## config.mk

```make
export PLATFORM = ihp-sg13g2
export DESIGN_NAME = neopixel_pattern_gen
export DESIGN_NICKNAME = d
export VERILOG_FILES = /design/src/rtl/neopixel_pkg.sv /design/src/rtl/neopixel_frame_timer.sv /design/src/rtl/neopixel_pattern_gen.sv
export SDC_FILE = /design/constraint.sdc
export NUM_CORES = 1
export LEC_CHECK = 0
export BUFFER_PORTS_ARGS = -buffer_cell sg13g2_buf_2
export CAP_MARGIN = 20
export CORE_ASPECT_RATIO = 0.9
export CORE_MARGIN = 17
export CORE_UTILIZATION = 60
export CTS_CLUSTER_DIAMETER = 200
export DETAILED_ROUTE_END_ITERATION = 6
export PLACE_DENSITY = 0.82
export SLEW_MARGIN = 30
export SYNTH_ARGS = -nofsm -noshare
export SYNTH_HDL_FRONTEND = slang
export SYNTH_SLANG_ARGS = --single-unit
```

## constraint.sdc

```tcl
create_clock -name clock -period 2.1 [get_ports clock]
set_clock_uncertainty 0.2 [all_clocks]
set_input_delay 0.42 -clock clock [delete_from_list [all_inputs] [get_ports clock]]
set_output_delay 0.42 -clock clock [all_outputs]
set_load 0.02 [all_outputs]
```

## src/rtl/neopixel_pkg.sv

```systemverilog
// Shared constants for the neopixel pattern generator.
//   COLOR_W      - width of one GRB colour word
//   MODE_*       - pattern mode encodings seen on the mode input
//   ST_*         - frame FSM state encodings
package neopixel_pkg;

    localparam int COLOR_W = 24;

    localparam logic [1:0] MODE_SOLID = 2'd0;
    localparam logic [1:0] MODE_INCR  = 2'd1;
    localparam logic [1:0] MODE_CHASE = 2'd2;
    localparam logic [1:0] MODE_OFF   = 2'd3;

    localparam logic [1:0] ST_IDLE  = 2'd0;
    localparam logic [1:0] ST_WRITE = 2'd1;
    localparam logic [1:0] ST_DONE  = 2'd2;

endpackage

```

## src/rtl/neopixel_frame_timer.sv

```systemverilog
// Frame-rate timer. Counts clock cycles while enabled and raises trig for
// one cycle every C_RATE cycles. Disabling holds the count at 0, so the first
// trig after enable rises comes C_RATE cycles later.
//   clock   - system clock
//   reset   - synchronous, active-high
//   enable  - 1 = count, 0 = hold at 0
//   trig    - one-cycle frame trigger
module neopixel_frame_timer #(
    parameter int C_RATE = 125000000
) (
    input  logic clock,
    input  logic reset,
    input  logic enable,
    output logic trig
);

    localparam int CW = (C_RATE > 2) ? $clog2(C_RATE) : 1;
    localparam logic [CW-1:0] LAST = CW'(C_RATE - 1);

    logic [CW-1:0] count;

    always_ff @(posedge clock) begin
        if (reset || !enable) begin
            count <= '0;
        end else if (count == LAST) begin
            count <= '0;
        end else begin
            count <= count + 1'b1;
        end
    end

    assign trig = enable && (count == LAST);

endmodule

```

## src/rtl/neopixel_pattern_gen.sv

```systemverilog
// Frame-based pattern generator for the neopixel core's control write port.
// Every C_RATE cycles one frame of C_PIXELS words is written to addresses
// 0..C_PIXELS-1 with a valid/ready handshake. The base colour and chase
// position advance by one step after every frame.
//   clock, reset          - system clock, synchronous active-high reset
//   enable                - lets the frame timer run
//   mode                  - SOLID / INCR / CHASE / OFF, sampled at frame start
//   clock_ctrl/reset_ctrl - clock and reset forwarded to the core
//   write_readf           - write request (valid)
//   write_ready           - core accepts when write_readf && write_ready
//   address, write_data   - pixel index and {8'h00, GRB colour}
//   busy                  - frame in progress
//   frame_done            - one-cycle pulse after the last accept
//   overrun               - one-cycle pulse for a trigger dropped while busy
//
// state | meaning
// ------+-----------------------------------------------------------
// IDLE  | waiting for a frame trigger
// WRITE | presenting pixel 'address', held until accepted
// DONE  | frame finished; base colour and chase position advance
module neopixel_pattern_gen
    import neopixel_pkg::*;
#(
    parameter int                 C_RATE   = 125000000,
    parameter int                 C_PIXELS = 12,
    parameter logic [COLOR_W-1:0] C_STEP   = 24'h040201
) (
    input  logic        clock,
    input  logic        reset,
    input  logic        enable,
    input  logic [1:0]  mode,
    output logic        clock_ctrl,
    output logic        reset_ctrl,
    output logic        write_readf,
    input  logic        write_ready,
    output logic [31:0] address,
    output logic [31:0] write_data,
    output logic        busy,
    output logic        frame_done,
    output logic        overrun
);

    localparam logic [15:0] LAST_PIX = 16'(C_PIXELS - 1);

    logic                trig;
    logic [1:0]          state;
    logic [1:0]          mode_q;
    logic [COLOR_W-1:0]  base;
    logic [COLOR_W-1:0]  acc;
    logic [15:0]         pos;
    logic [15:0]         pix;

    logic [COLOR_W-1:0]  frame_base;
    logic [15:0]         frame_pos;
    logic [15:0]         nxt_pix;
    logic [COLOR_W-1:0]  nxt_acc;
    logic                start;
    logic                accept;

    neopixel_frame_timer #(
        .C_RATE (C_RATE)
    ) u_timer (
        .clock  (clock),
        .reset  (reset),
        .enable (enable),
        .trig   (trig)
    );

    function automatic logic [COLOR_W-1:0] pixel_colour(
        input logic [1:0]         m,
        input logic [COLOR_W-1:0] b,
        input logic [COLOR_W-1:0] a,
        input logic               hit
    );
        logic [COLOR_W-1:0] c;
        case (m)
            MODE_SOLID: c = b;
            MODE_INCR:  c = a;
            MODE_CHASE: c = hit ? b : '0;
            default:    c = '0;
        endcase
        return c;
    endfunction

    assign clock_ctrl = clock;
    assign reset_ctrl = reset;
    assign address    = {16'h0000, pix};

    // A trigger landing in DONE starts the next frame straight away, so the
    // advanced base/position must be usable in the same cycle they are stored.
    assign frame_base = (state == ST_DONE) ? base + C_STEP : base;
    assign frame_pos  = (state == ST_DONE) ? ((pos == LAST_PIX) ? 16'd0 : pos + 16'd1) : pos;

    assign start   = trig && (state != ST_WRITE);
    assign accept  = write_readf && write_ready;
    assign nxt_pix = pix + 16'd1;
    assign nxt_acc = acc + C_STEP;
    assign overrun = trig && busy;

    always_ff @(posedge clock) begin
        if (reset) begin
            state       <= ST_IDLE;
            mode_q      <= MODE_SOLID;
            base        <= '0;
            acc         <= '0;
            pos         <= '0;
            pix         <= '0;
            write_readf <= 1'b0;
            write_data  <= '0;
            busy        <= 1'b0;
            frame_done  <= 1'b0;
        end else begin
            frame_done <= 1'b0;
            case (state)
                ST_IDLE, ST_DONE: begin
                    if (state == ST_DONE) begin
                        base <= frame_base;
                        pos  <= frame_pos;
                    end
                    if (start) begin
                        mode_q      <= mode;
                        pix         <= '0;
                        acc         <= frame_base;
                        write_data  <= {8'h00, pixel_colour(mode, frame_base, frame_base,
                                                            frame_pos == 16'd0)};
                        write_readf <= 1'b1;
                        busy        <= 1'b1;
                        state       <= ST_WRITE;
                    end else begin
                        state <= ST_IDLE;
                    end
                end
                ST_WRITE: begin
                    if (accept) begin
                        if (pix == LAST_PIX) begin
                            write_readf <= 1'b0;
                            busy        <= 1'b0;
                            frame_done  <= 1'b1;
                            pix         <= '0;
                            state       <= ST_DONE;
                        end else begin
                            pix        <= nxt_pix;
                            acc        <= nxt_acc;
                            write_data <= {8'h00, pixel_colour(mode_q, base, nxt_acc,
                                                               pos == nxt_pix)};
                        end
                    end
                end
                default: state <= ST_IDLE;
            endcase
        end
    end

endmodule

```

* Word level (Yosys, flattened, before mapping)
Cells that the tools add are included. Widths: inputs -> output; s select.
Storage, ports and cells: register bits after elaboration 145, input bits 6, output and inout bits 70, word-level logic and storage cells 81
Operators by class: add/sub/neg operators 5, eq/ne operators 15, multiplexer cells 28, bitwise operators 2, reduce and logical (&&, ||, !) cells 21
Operators with widths (count):
- $mux 24 | 6
- $mux 32 | 3
- $pmux 24 s2 | 2
- $mux 16 | 5
- $pmux 24 s3 | 1
- $pmux 32 s2 | 1
- $add 24x19->24 const B | 2
- $add 16x1->16 const B | 2
- $eq 16x4->1 const B | 2
- $pmux 16 s2 | 1
- $add 27x1->27 const B | 1
- $eq 27x27->1 const B | 1
- $eq 16x16->1 | 1
- $logic_not 16->1 | 1
- $ne 2x2->1 const B | 4
- $reduce_and 4->1 | 2
- $eq 2x1->1 const B | 3
- $eq 2x2->1 const B | 3
- $logic_not 2->1 | 3
- $reduce_and 2->1 | 3
- $reduce_or 2->1 | 3
- $mux 1 | 5
- $logic_and 1x1->1 | 4
- $mux 2 | 2
- 9 further kinds | 10

* Longest topological paths before layout
Gate-level depths: netlist of the first run.
word-level depth 8, depth in mapped cells 13

* Hierarchy
From an unflattened synthesis of the first run, not the netlist that was laid out.
Unflattened totals: cell total of the unflattened synthesis 1093, area, all modules 16388.7 um^2
Modules (own cells, without submodules):
- neopixel_pattern_gen | instances 1, cells an instance 951, area each 13794.1 um^2, sequential area each 5388.8 um^2
- neopixel_frame_timer | instances 1, cells an instance 142, area each 2594.6 um^2, sequential area each 1322.7 um^2

==> flow_summary.yaml, run 1 <==
cts:
  clk_latency_ns: 0.29
  clk_pin_slew_ns: 0.03
  cts_buffers: 49
  clockBufferDepth: 3
  clockRootBuffer: "buf_8"
  cts_tree: "done"
  htreeDepth: 5
  holdBufCountCts: 0
power:
  p_leak_nw: 472.9
  powerDensity_nw_per_um2: 362.8
  peakVddDrop_mv: 6.737
setup_path:
  path_max_fanout: 16
  r2r_setup_slack_ns: 0.10
  worstPathArrival_ns: 1.43
  endpoint_kind: "output port"
  critical_path.startpoint_type: "clock port"
  path_class: "clk2out"
  cp.required_ns: 1.48
timing:
  slew_violations: 0
  setup_viol: 0
  hold_viol: 0
  max_slew_margin_pct: 82.53
  drv_fanout: 1
  rsz0062_at_grt: "yes"
  tightest_slew_ns: 0.4381
  fin_ws_ns: 0.05442
  whs_ns: 0.1204
status:
  failed_checks: "fanout limit"
  status: "finished with violations"
synth:
  ys_seq_area_share_pct: 43.16
  synth_cell_types: 35
  yosysTopAreaCellShare_pct: 43.16
  synth_area_leader_cell: "dfrbpq_1"
  postSynthAreaPerCell_sq_um: 14.64
  synthTopCellsByArea: "dfrbpq_1 43%, nor2_1 5.8%, o21ai_1 5.4%"
  ys_warn_count: 1
  yosys_register_bits: 137
  syn_area_sq_um: 15550
  syn_inst: 1062
global_routing:
  antenna_found_initial: 0
  globalRouteOverflowTotal: 0
  grt_pass1_wl_mm: 49.76
  grt_pass1_vias: 7980
  grt_usage_pct: 11.09
  grt_max_degree: 17
cells_and_area:
  synthToLayoutAreaGrowth_pct: 22.80
  multiInputGateArea_sq_um: 7657
  fin_nets: 1357
  drive_above_1_share_pct: 10.52
  finish.utilization_pct: 76.67
  seqCellArea_sq_um: 6713
  nFillCells: 1106
  diodes: 0
drt:
  drtAntennaViolNets: 0
  wire_per_inst_microns: 23.08
  dr_wl_metal3_mm: 13.96
  routed_via_density: 5.876
  drt_iter0_drc: 507
  dr.pass1.iters: 4
  routedLengthmetal2_mm: 16.03
  wl_metal4_mm: 1.348
  wl_mm: 31.36
  via_count: 7986
  drc: 0
placement:
  portBuffers: 51
  pre_cts_ws_ns: -0.02063
  routabilityCongestion: 0.4914
  dp_hpwl_mm: 23.51
die:
  dieHeight_microns: 186.7
  initial_core_util_pct: 62.43
  tap_cells: 0
  die_w_microns: 203.7
  core_area_sq_um: 24910
  io_pins: 76
  rows: 39
  die_area_sq_um: 38040
worst_hold_path:
  hp-class: "in2reg"
flow_run:
  drv_cap: 0
## stage by stage
| stage | TNS, ns | instance area, sq um | power (W) | cells |
|---|---|---|---|---|
| after floorplan | 0 | 16710 | 0.003669 | 1221 |
| final | 0 | 19100 | 0.006929 | 1359 |
| after global routing | -0.3043 | 19100 | 0.007090 | 1359 |
| after global placement | 0 | 17310 | 0.003689 | 1289 |
| after CTS | 0 | 18930 | 0.006939 | 1350 |
| after detailed placement | -0.02063 | 17310 | 0.003690 | 1289 |
## timing repair
item,CTS,global route
pin swaps,1,11
setup endpoints to repair,10,46
setup buffers,2,9
gates resized for setup,1,13
## layout make-up
| class | count | share of cell area (%) |
|---|---|---|
| Clock buffer | 51 | 8.085 |
| Clock inverter | 9 | 0.2565 |
| Inverter | 45 | 1.283 |
| Multi-Input combinational cell | 752 | 40.09 |
| Sequential cell | 137 | 35.15 |
| Tie cell | 161 | 6.119 |
| Timing Repair Buffer | 204 | 9.007 |
## final timing paths
path	to	from	cells after the start
setup / recovery	clock_ctrl	clock	4
hold / removal	pix[4]	reset	2
setup reg to reg	write_data[21]	base[2]	11
hold reg to reg	acc[17]	acc[17]	2
## flip-flops by register name, indices dropped and copies added, names as in the netlist
name / flops
u_timer.count: 27
acc: 24
base: 24
write_data: 24
pix: 16
pos: 16
mode_q: 2
state: 2
busy: 1
frame_done: 1
## routing by layer
metal	GRT usage [%]	part of all wire (%)	vias up
Metal3	17.56	45	270
Metal5	0	0.061	-
Metal4	0.2288	4.3	2
Metal2	27.94	51	3576
Metal1	-	-	4138
## Yosys cell counts
master,count
buf_4,3
a21oi_1,74
nand3b_1,14
or3_1,12
nand3_1,35
a21oi_2,1
xnor2_1,55
nor4_2,4
buf_2,18
and2_1,29
buf_1,102
and4_1,7
a22oi_1,17
tielo,1
a21o_1,12
nor2b_1,15
inv_1,45
xor2_1,42
dfrbpq_1,137
nand2b_1,31
or4_1,4
or2_1,10
and3_1,7
nand2_2,1
o21ai_1,92
nand4_1,27
nand2_1,63
nor4_1,21
mux2_1,3
tiehi,1
nor2_1,125
nor3_1,28
buf_8,3
nor3_2,1
a221oi_1,22
## report_power, final
part | internal, W | switching, W
Clock | 0.00231 | 0.000967
Combinational | 0.0000185 | 0.0000895
Sequential | 0.00354 | 0.00000147
Total | 0.00587 | 0.00106
## worst max-delay path, cell delays in order
cell and delay (ns):
buf_16 0.11, buf_16 0.10, buf_8 0.07, buf_2 0.09
## cell usage in the layout (no fill, tap or decap), types with 29 or more instances in the layout
cell      Yosys  final
a21oi_1      74     73
and2_1       29     29
buf_1       102    132
buf_2        18     64
buf_8         3     38
dfrbpq_1    137    136
inv_1        45     54
nand2_1      63     62
nand2b_1     31     30
nand3_1      35     35
nor2_1      125    123
o21ai_1      92     92
tiehi         1    137
xnor2_1      55     55
xor2_1       42     42
## cells by family after synthesis
family,count (synthesis),share of synthesized area [%]
other,2,0.09334
AND/OR/NAND/NOR,434,25.23
AO/OA/AOI/OAI,218,14.00
flip-flops,137,43.16
buffers and inverters,171,8.121
XOR/XNOR,97,9.054
multiplexers,3,0.3500
Note: power is estimated with default switching activity, not from simulation.
==> inputs of run 2 (changes only) <==
--- a/config.mk
+++ b/config.mk
@@ -5,6 +5,7 @@
 export SDC_FILE = /design/constraint.sdc
 export NUM_CORES = 1
 export LEC_CHECK = 0
+export ABC_AREA = 1
 export BUFFER_PORTS_ARGS = -buffer_cell sg13g2_buf_2
 export CAP_MARGIN = 20
 export CORE_ASPECT_RATIO = 0.9
==> run 2 against run 1 <==
  * The flow finishes with violations (fanout limit, setup timing)
  * Wire length increased by 32%
  * Clock-buffer cell count is 1 higher
  * Synthesized area decreased by 8.0%
  * Register-to-register slack got worse by 0.57 ns
  * Global-route usage increased by 1.5 points
  * Critical path depth up 16
  * First-iteration DRC count rose by 82%
  * Critical path type is now reg2reg
  * Highest routed layer unchanged
==> flow_summary.yaml, run 2 <==
status:
  status: "finished with violations"
  failed_checks: "fanout limit, setup timing"
placement:
  routabilityCongestion: 0.4865
  portBuffers: 51
  dp_hpwl_mm: 21.78
  placed_cells: 1372
setup_path:
  critical_path.startpoint_type: "flop"
  worstPathArrival_ns: 2.53
  r2r_setup_slack_ns: -0.47
  reg2reg_depth: 20
  cp.required_ns: 2.06
  path_max_fanout: 4
  path_class: "reg2reg"
  endpoint_kind: "flop"
die:
  die_area_sq_um: 35500
  io_pins: 76
  die_w_microns: 196.7
  dieHeight_microns: 180.5
  initial_core_util_pct: 61.37
  core_area_sq_um: 23300
  tap_cells: 0
  rows: 38
drt:
  wl_mm: 41.35
  dr_wl_metal3_mm: 15.57
  routed_via_density: 6.269
  drtAntennaViolNets: 0
  wire_per_inst_microns: 27.06
  wl_metal4_mm: 6.230
  drc: 0
  dr.pass1.iters: 5
  via_count: 9579
  drt_iter0_drc: 922
  routedLengthmetal2_mm: 19.28
cells_and_area:
  largest_reg_flops: 27
  top_register: "u_timer.count"
  final_cells: 1528
  diodes: 0
  fin_nets: 1525
  synthToLayoutAreaGrowth_pct: 40.22
  final_common_cell: "buf_1"
  final_cell_mix: "249 x buf_1, 144 x nor2_1, 137 x tiehi"
  drive_above_1_share_pct: 20.03
worst_hold_path:
  hp-class: "reg2reg"
  holdPathStages: 2
cts:
  clk_latency_ns: 0.29
  htreeDepth: 5
  clockRootBuffer: "buf_8"
  cts_buffers: 49
  cts_tree: "done"
  clockBufferDepth: 3
  clk_pin_slew_ns: 0.03
timing:
  drv_fanout: 1
  rsz0062_at_grt: "yes"
  fin_tns_setup_ns: -11.28
  slew_violations: 0
  min_period_ns: 2.568
  tightest_slew_ns: 0.2939
  max_slew_margin_pct: 88.28
  setup_viol: 47
  final.period_utilization_pct: 122.3
  clock.fmax_mhz: 389.4
  fin_ws_ns: -0.4681
  hold_viol: 0
synth:
  yosysTopAreaCellShare_pct: 46.93
  synth_cell_types: 35
  postSynthAreaPerCell_sq_um: 13.84
  synth-main-ff-cell: "dfrbpq_1"
  ys_seq_area_share_pct: 46.93
  synthTopCellsByArea: "dfrbpq_1 47%, nor2_1 8.3%, nand2_1 6.4%"
  yosys.cell_count.top_type: "nor2_1"
  ys_warn_count: 1
  yosys_register_bits: 137
  syn_inst: 1033
  syn_area_sq_um: 14300
  synth_area_leader_cell: "dfrbpq_1"
  synth_commonest_cells: "163 x nor2_1, 137 x dfrbpq_1, 127 x nand2_1, 112 x inv_1, 88 x a21oi_1"
global_routing:
  grt_max_degree: 17
  globalRouteOverflowTotal: 0
  grt_pass1_vias: 8362
  grt_usage_pct: 12.63
  grt_pass1_wl_mm: 53.52
  antenna_found_initial: 0
power:
  peakVddDrop_mv: 10.57
  powerDensity_nw_per_um2: 350.7
  p_leak_nw: 378.4
  p_total_w: 0.007033
flow_run:
  drv_cap: 0
==> run 2: worst max-delay path, cell delays in order, from the launching register on <==
cell and delay (ns):
dfrbpq_2 0.20, inv_4 0.03, nand2_2 0.04, buf_1 0.14, inv_1 0.07, a21oi_1 0.10, nor2_1 0.05, nor3_1 0.17
nand3_1 0.20, nor3_2 0.14, nand2_1 0.10, nor3_2 0.12, nand3_1 0.14, nor3_2 0.12, nand3_1 0.13, nand2_2 0.07
buf_8 0.09, buf_1 0.08, nand2_1 0.07, nor2b_2 0.11, nor2_2 0.06
==> run 2: path summary, 6_finish.rpt <==
kind	startpoint	endpoint
min	u_timer.count[22]	u_timer.count[22]
min reg2reg	u_timer.count[22]	u_timer.count[22]
max	state[0]	write_data[6]
max reg2reg	state[0]	write_data[6]
==> run 2: final cells by class <==
class,instances,area [sq um]
tie cells,161,1168
fillers,721,3251
repair buffers,347,3054
clock buffers,52,1551
inverters,115,665.9
flip-flops and latches,137,6741
clock inverters,9,48.99
multi-input cells,707,6824
==> run 2: cell families (layout without fill, tap and decap cells) <==
logic type	count (synthesis)	count (layout)	share of synthesized area, %
flip-flops	137	137	46.93
other	2	161	0.1015
XOR/XNOR	40	40	4.060
AND/OR/NAND/NOR	489	489	28.46
buffers and inverters	187	523	8.564
AO/OA/AOI/OAI	178	178	11.89
==> run 2: power by group <==
group,internal (W),switching (W)
registers,0.00354,0.00000107
logic,0.0000275,0.000105
clock network,0.00232,0.00104
==> run 2: repair_timing <==
action,4_1_cts,5_1_grt
endpoints found under the setup margin,53,96
setup buffers,55,72
hold buffers,0,0
gates resized for setup,63,94
pin swaps,29,52
==> run 2: routing by layer <==
metal / share of wire, % / up-vias / GRT usage (%)
Metal1: - / 4288 / -
Metal2: 47 / 4367 / 32.75
Metal3: 38 / 879 / 18.20
Metal4: 15 / 45 / 1.322
Metal5: 0.63 / - / 0
==> run 2: through the flow <==
stage | hold WS (ns) | setup WS, ns | instance area [sq um] | utilization [%]
3_5_place_dp | 0.07200 | -0.2364 | 17010 | 72.99
6_report | 0.09978 | -0.4681 | 20050 | 86.05
5_1_grt | 0.1154 | -0.6512 | 20050 | 86.05
4_1_cts | 0.09883 | -0.2351 | 19330 | 82.95
2_1_floorplan | 0.04560 | -0.1444 | 15530 | -
3_3_place_gp | 0.05684 | -0.1263 | 17010 | 72.99
==> inputs of run 3 (changes only) <==
--- a/config.mk
+++ b/config.mk
@@ -18,3 +18,4 @@
 export SYNTH_ARGS = -nofsm -noshare
 export SYNTH_HDL_FRONTEND = slang
 export SYNTH_SLANG_ARGS = --single-unit
+export TNS_END_PERCENT = 30
==> run 3 against run 2 <==
  * Setup slack improved by 0.21 ns
  * Clock power down 2%
  * Power decreased by 1.6%
  * Core utilization down 4.7 points
  * Design area is 5.4% lower
  * Wire length shrank 27%
  * Sequential power about the same
  * Clock-buffer cell count stayed put
  * Largest power group unchanged
  * Fmax rose by 8.9%
  * Hold slack lost 0.042 ns
  * Final cell count shrank 5.2%
  * The run still ends with fanout limit, setup timing unresolved
==> flow_summary.yaml, run 3 (synthesis results as in run 2) <==
status:
  status: "finished with violations"
  failed_checks: "fanout limit, setup timing"
flow_run:
  drv_cap: 0
placement:
  routabilityCongestion: 0.4956
  pre_cts_ws_ns: -0.2294
  postPlaceCellArea_sq_um: 16960
  dp_hpwl_mm: 21.85
  portBuffers: 51
cells_and_area:
  seqCellArea_sq_um: 6717
  synthToLayoutAreaGrowth_pct: 32.63
  fin_area_sq_um: 18970
  final_cell_mix: "192 x buf_1, 151 x nor2_1, 137 x tiehi"
  top_register: "u_timer.count"
  largest_reg_flops: 27
  drive_above_1_share_pct: 14.77
  fin_nets: 1446
  final_common_cell: "buf_1"
  nFillCells: 897
  diodes: 0
  multiInputGateArea_sq_um: 6606
cts:
  clockRootBuffer: "buf_8"
  cts_buffers: 49
  cts_tree: "done"
  clk_pin_slew_ns: 0.03
  holdBufCountCts: 0
  clockBufferDepth: 3
  clk_latency_ns: 0.37
  htreeDepth: 5
timing:
  fin_ws_ns: -0.2575
  tightest_slew_ns: 0.3159
  rsz0062_at_grt: "yes"
  whs_ns: 0.05786
  fin_tns_setup_ns: -4.977
  max_slew_margin_pct: 87.40
  drv_fanout: 1
  min_period_ns: 2.357
  setup_viol: 31
  final.period_utilization_pct: 112.3
  hold_viol: 0
  clock.fmax_mhz: 424.2
  slew_violations: 0
drt:
  wire_per_inst_microns: 20.80
  dr.pass1.iters: 5
  drc: 0
  drtAntennaViolNets: 0
  dr_wl_metal3_mm: 12.89
  via_count: 8070
  wl_metal4_mm: 2.024
  drt_iter0_drc: 455
  wl_mm: 30.14
  routed_via_density: 5.569
  routedLengthmetal2_mm: 15.22
setup_path:
  crit_chain: "nand3_1 -> nor3_2 -> buf_1 -> nand3_1 -> buf_2 -> nand2_2 -> nand2_2 -> xnor2_1 -> nor2_1 -> nand3_1 -> nor2_1 -> nand3_1 -> nor2_1 -> nand3_1 -> nand2_2 -> nand2_2 -> buf_8 -> o21ai_1 -> nor2_2 -> nor2_2"
  r2r-start: "pix[0]"
  path_class: "reg2reg"
  worstPathArrival_ns: 2.41
  crit_top_cell: "nand3_1"
  slowest_delay_ns: 0.18
  crit_start: "pix[0]"
  cp.required_ns: 2.15
  path_max_fanout: 7
  critical_path.startpoint_type: "flop"
  slowest_stage: "dfrbpq_2"
  path_buf_inv: 3
  endpoint_kind: "flop"
  crit_family: "simple AND/OR/NAND/NOR gates"
die:
  initial_core_util_pct: 61.37
  tap_cells: 0
  die_area_sq_um: 35500
  die_w_microns: 196.7
  dieHeight_microns: 180.5
  core_area_sq_um: 23300
  rows: 38
  io_pins: 76
global_routing:
  antenna_found_initial: 0
  grt_usage_pct: 11.17
  globalRouteOverflowTotal: 0
  grt_pass1_vias: 7821
  grt_pass1_wl_mm: 47.61
  grt_max_degree: 17
power:
  p_total_w: 0.006923
  p_leak_nw: 405.7
  peakVddDrop_mv: 6.623
  powerDensity_nw_per_um2: 365.0
worst_hold_path:
  hp-class: "in2reg"
  hp-start: "mode[1]"
## run 3: changes by cell type in the layout (fill, tap and decap cells not counted), moves of 10 or more
cell	change
buf_1	-57
nand2_1	+22
nand2_2	-22
a21oi_1	+18
a21oi_2	-18
dfrbpq_1	+13
dfrbpq_2	-13
buf_2	-12
buf_8	-10
## run 3: what timing repair did
action | in CTS | in global routing
setup endpoints to repair | 50 | 75
hold endpoints to repair | 0 | 0
resized for setup | 19 | 51
pin swaps | 6 | 9
setup buffers | 8 | 5
## run 3: power by group
group	internal, W	total, W	switching (W)
clock	0.00229	0.00328	0.000983
sequential	0.00354	0.00354	0.000000589
combinational	0.0000176	0.000108	0.0000907
total	0.00585	0.00692	0.00107
## run 3: worst reg2reg max path, stage by stage (launching register included)
cell	delay (ns)
dfrbpq_2	0.18
nand3_1	0.13
nor3_2	0.12
buf_1	0.09
nand3_1	0.10
buf_2	0.12
nand2_2	0.04
nand2_2	0.07
xnor2_1	0.10
nor2_1	0.07
nand3_1	0.10
nor2_1	0.08
nand3_1	0.08
nor2_1	0.07
nand3_1	0.16
nand2_2	0.07
nand2_2	0.10
buf_8	0.11
o21ai_1	0.14
nor2_2	0.07
nor2_2	0.05
## run 3: routing by layer
| layer | share of wire, % | GRT usage, % | vias to the layer above |
|---|---|---|---|
| Metal1 | - | - | 4135 |
| Metal2 | 50 | 28.32 | 3576 |
| Metal3 | 43 | 17.45 | 355 |
| Metal4 | 6.7 | 0.1112 | 4 |
| Metal5 | 0.020 | 0 | - |
## run 3: path summary, 6_finish.rpt
path | depth (start not counted) | to | slack (ns)
setup / recovery | 20 | write_data[1] | -0.26
hold / removal | 3 | mode_q[1] | 0.06
setup reg to reg | 20 | write_data[1] | -0.26
hold reg to reg | 2 | u_timer.count[7] | 0.09
## run 3: metrics by stage
stage	utilization, %	cells
floorplan	-	1192
global placement	72.79	1376
detailed placement	72.79	1376
CTS	80.20	1444
global route	81.39	1449
finish	81.39	1449
## run 3: cell type report
cell class / count / share of cell area [%]
timing repair buffer: 268 / 11.89
clock buffer: 52 / 8.064
clock inverter: 9 / 0.2583
inverter: 115 / 3.386
sequential: 137 / 35.41
tie: 161 / 6.160
multi-input combinational: 707 / 34.83
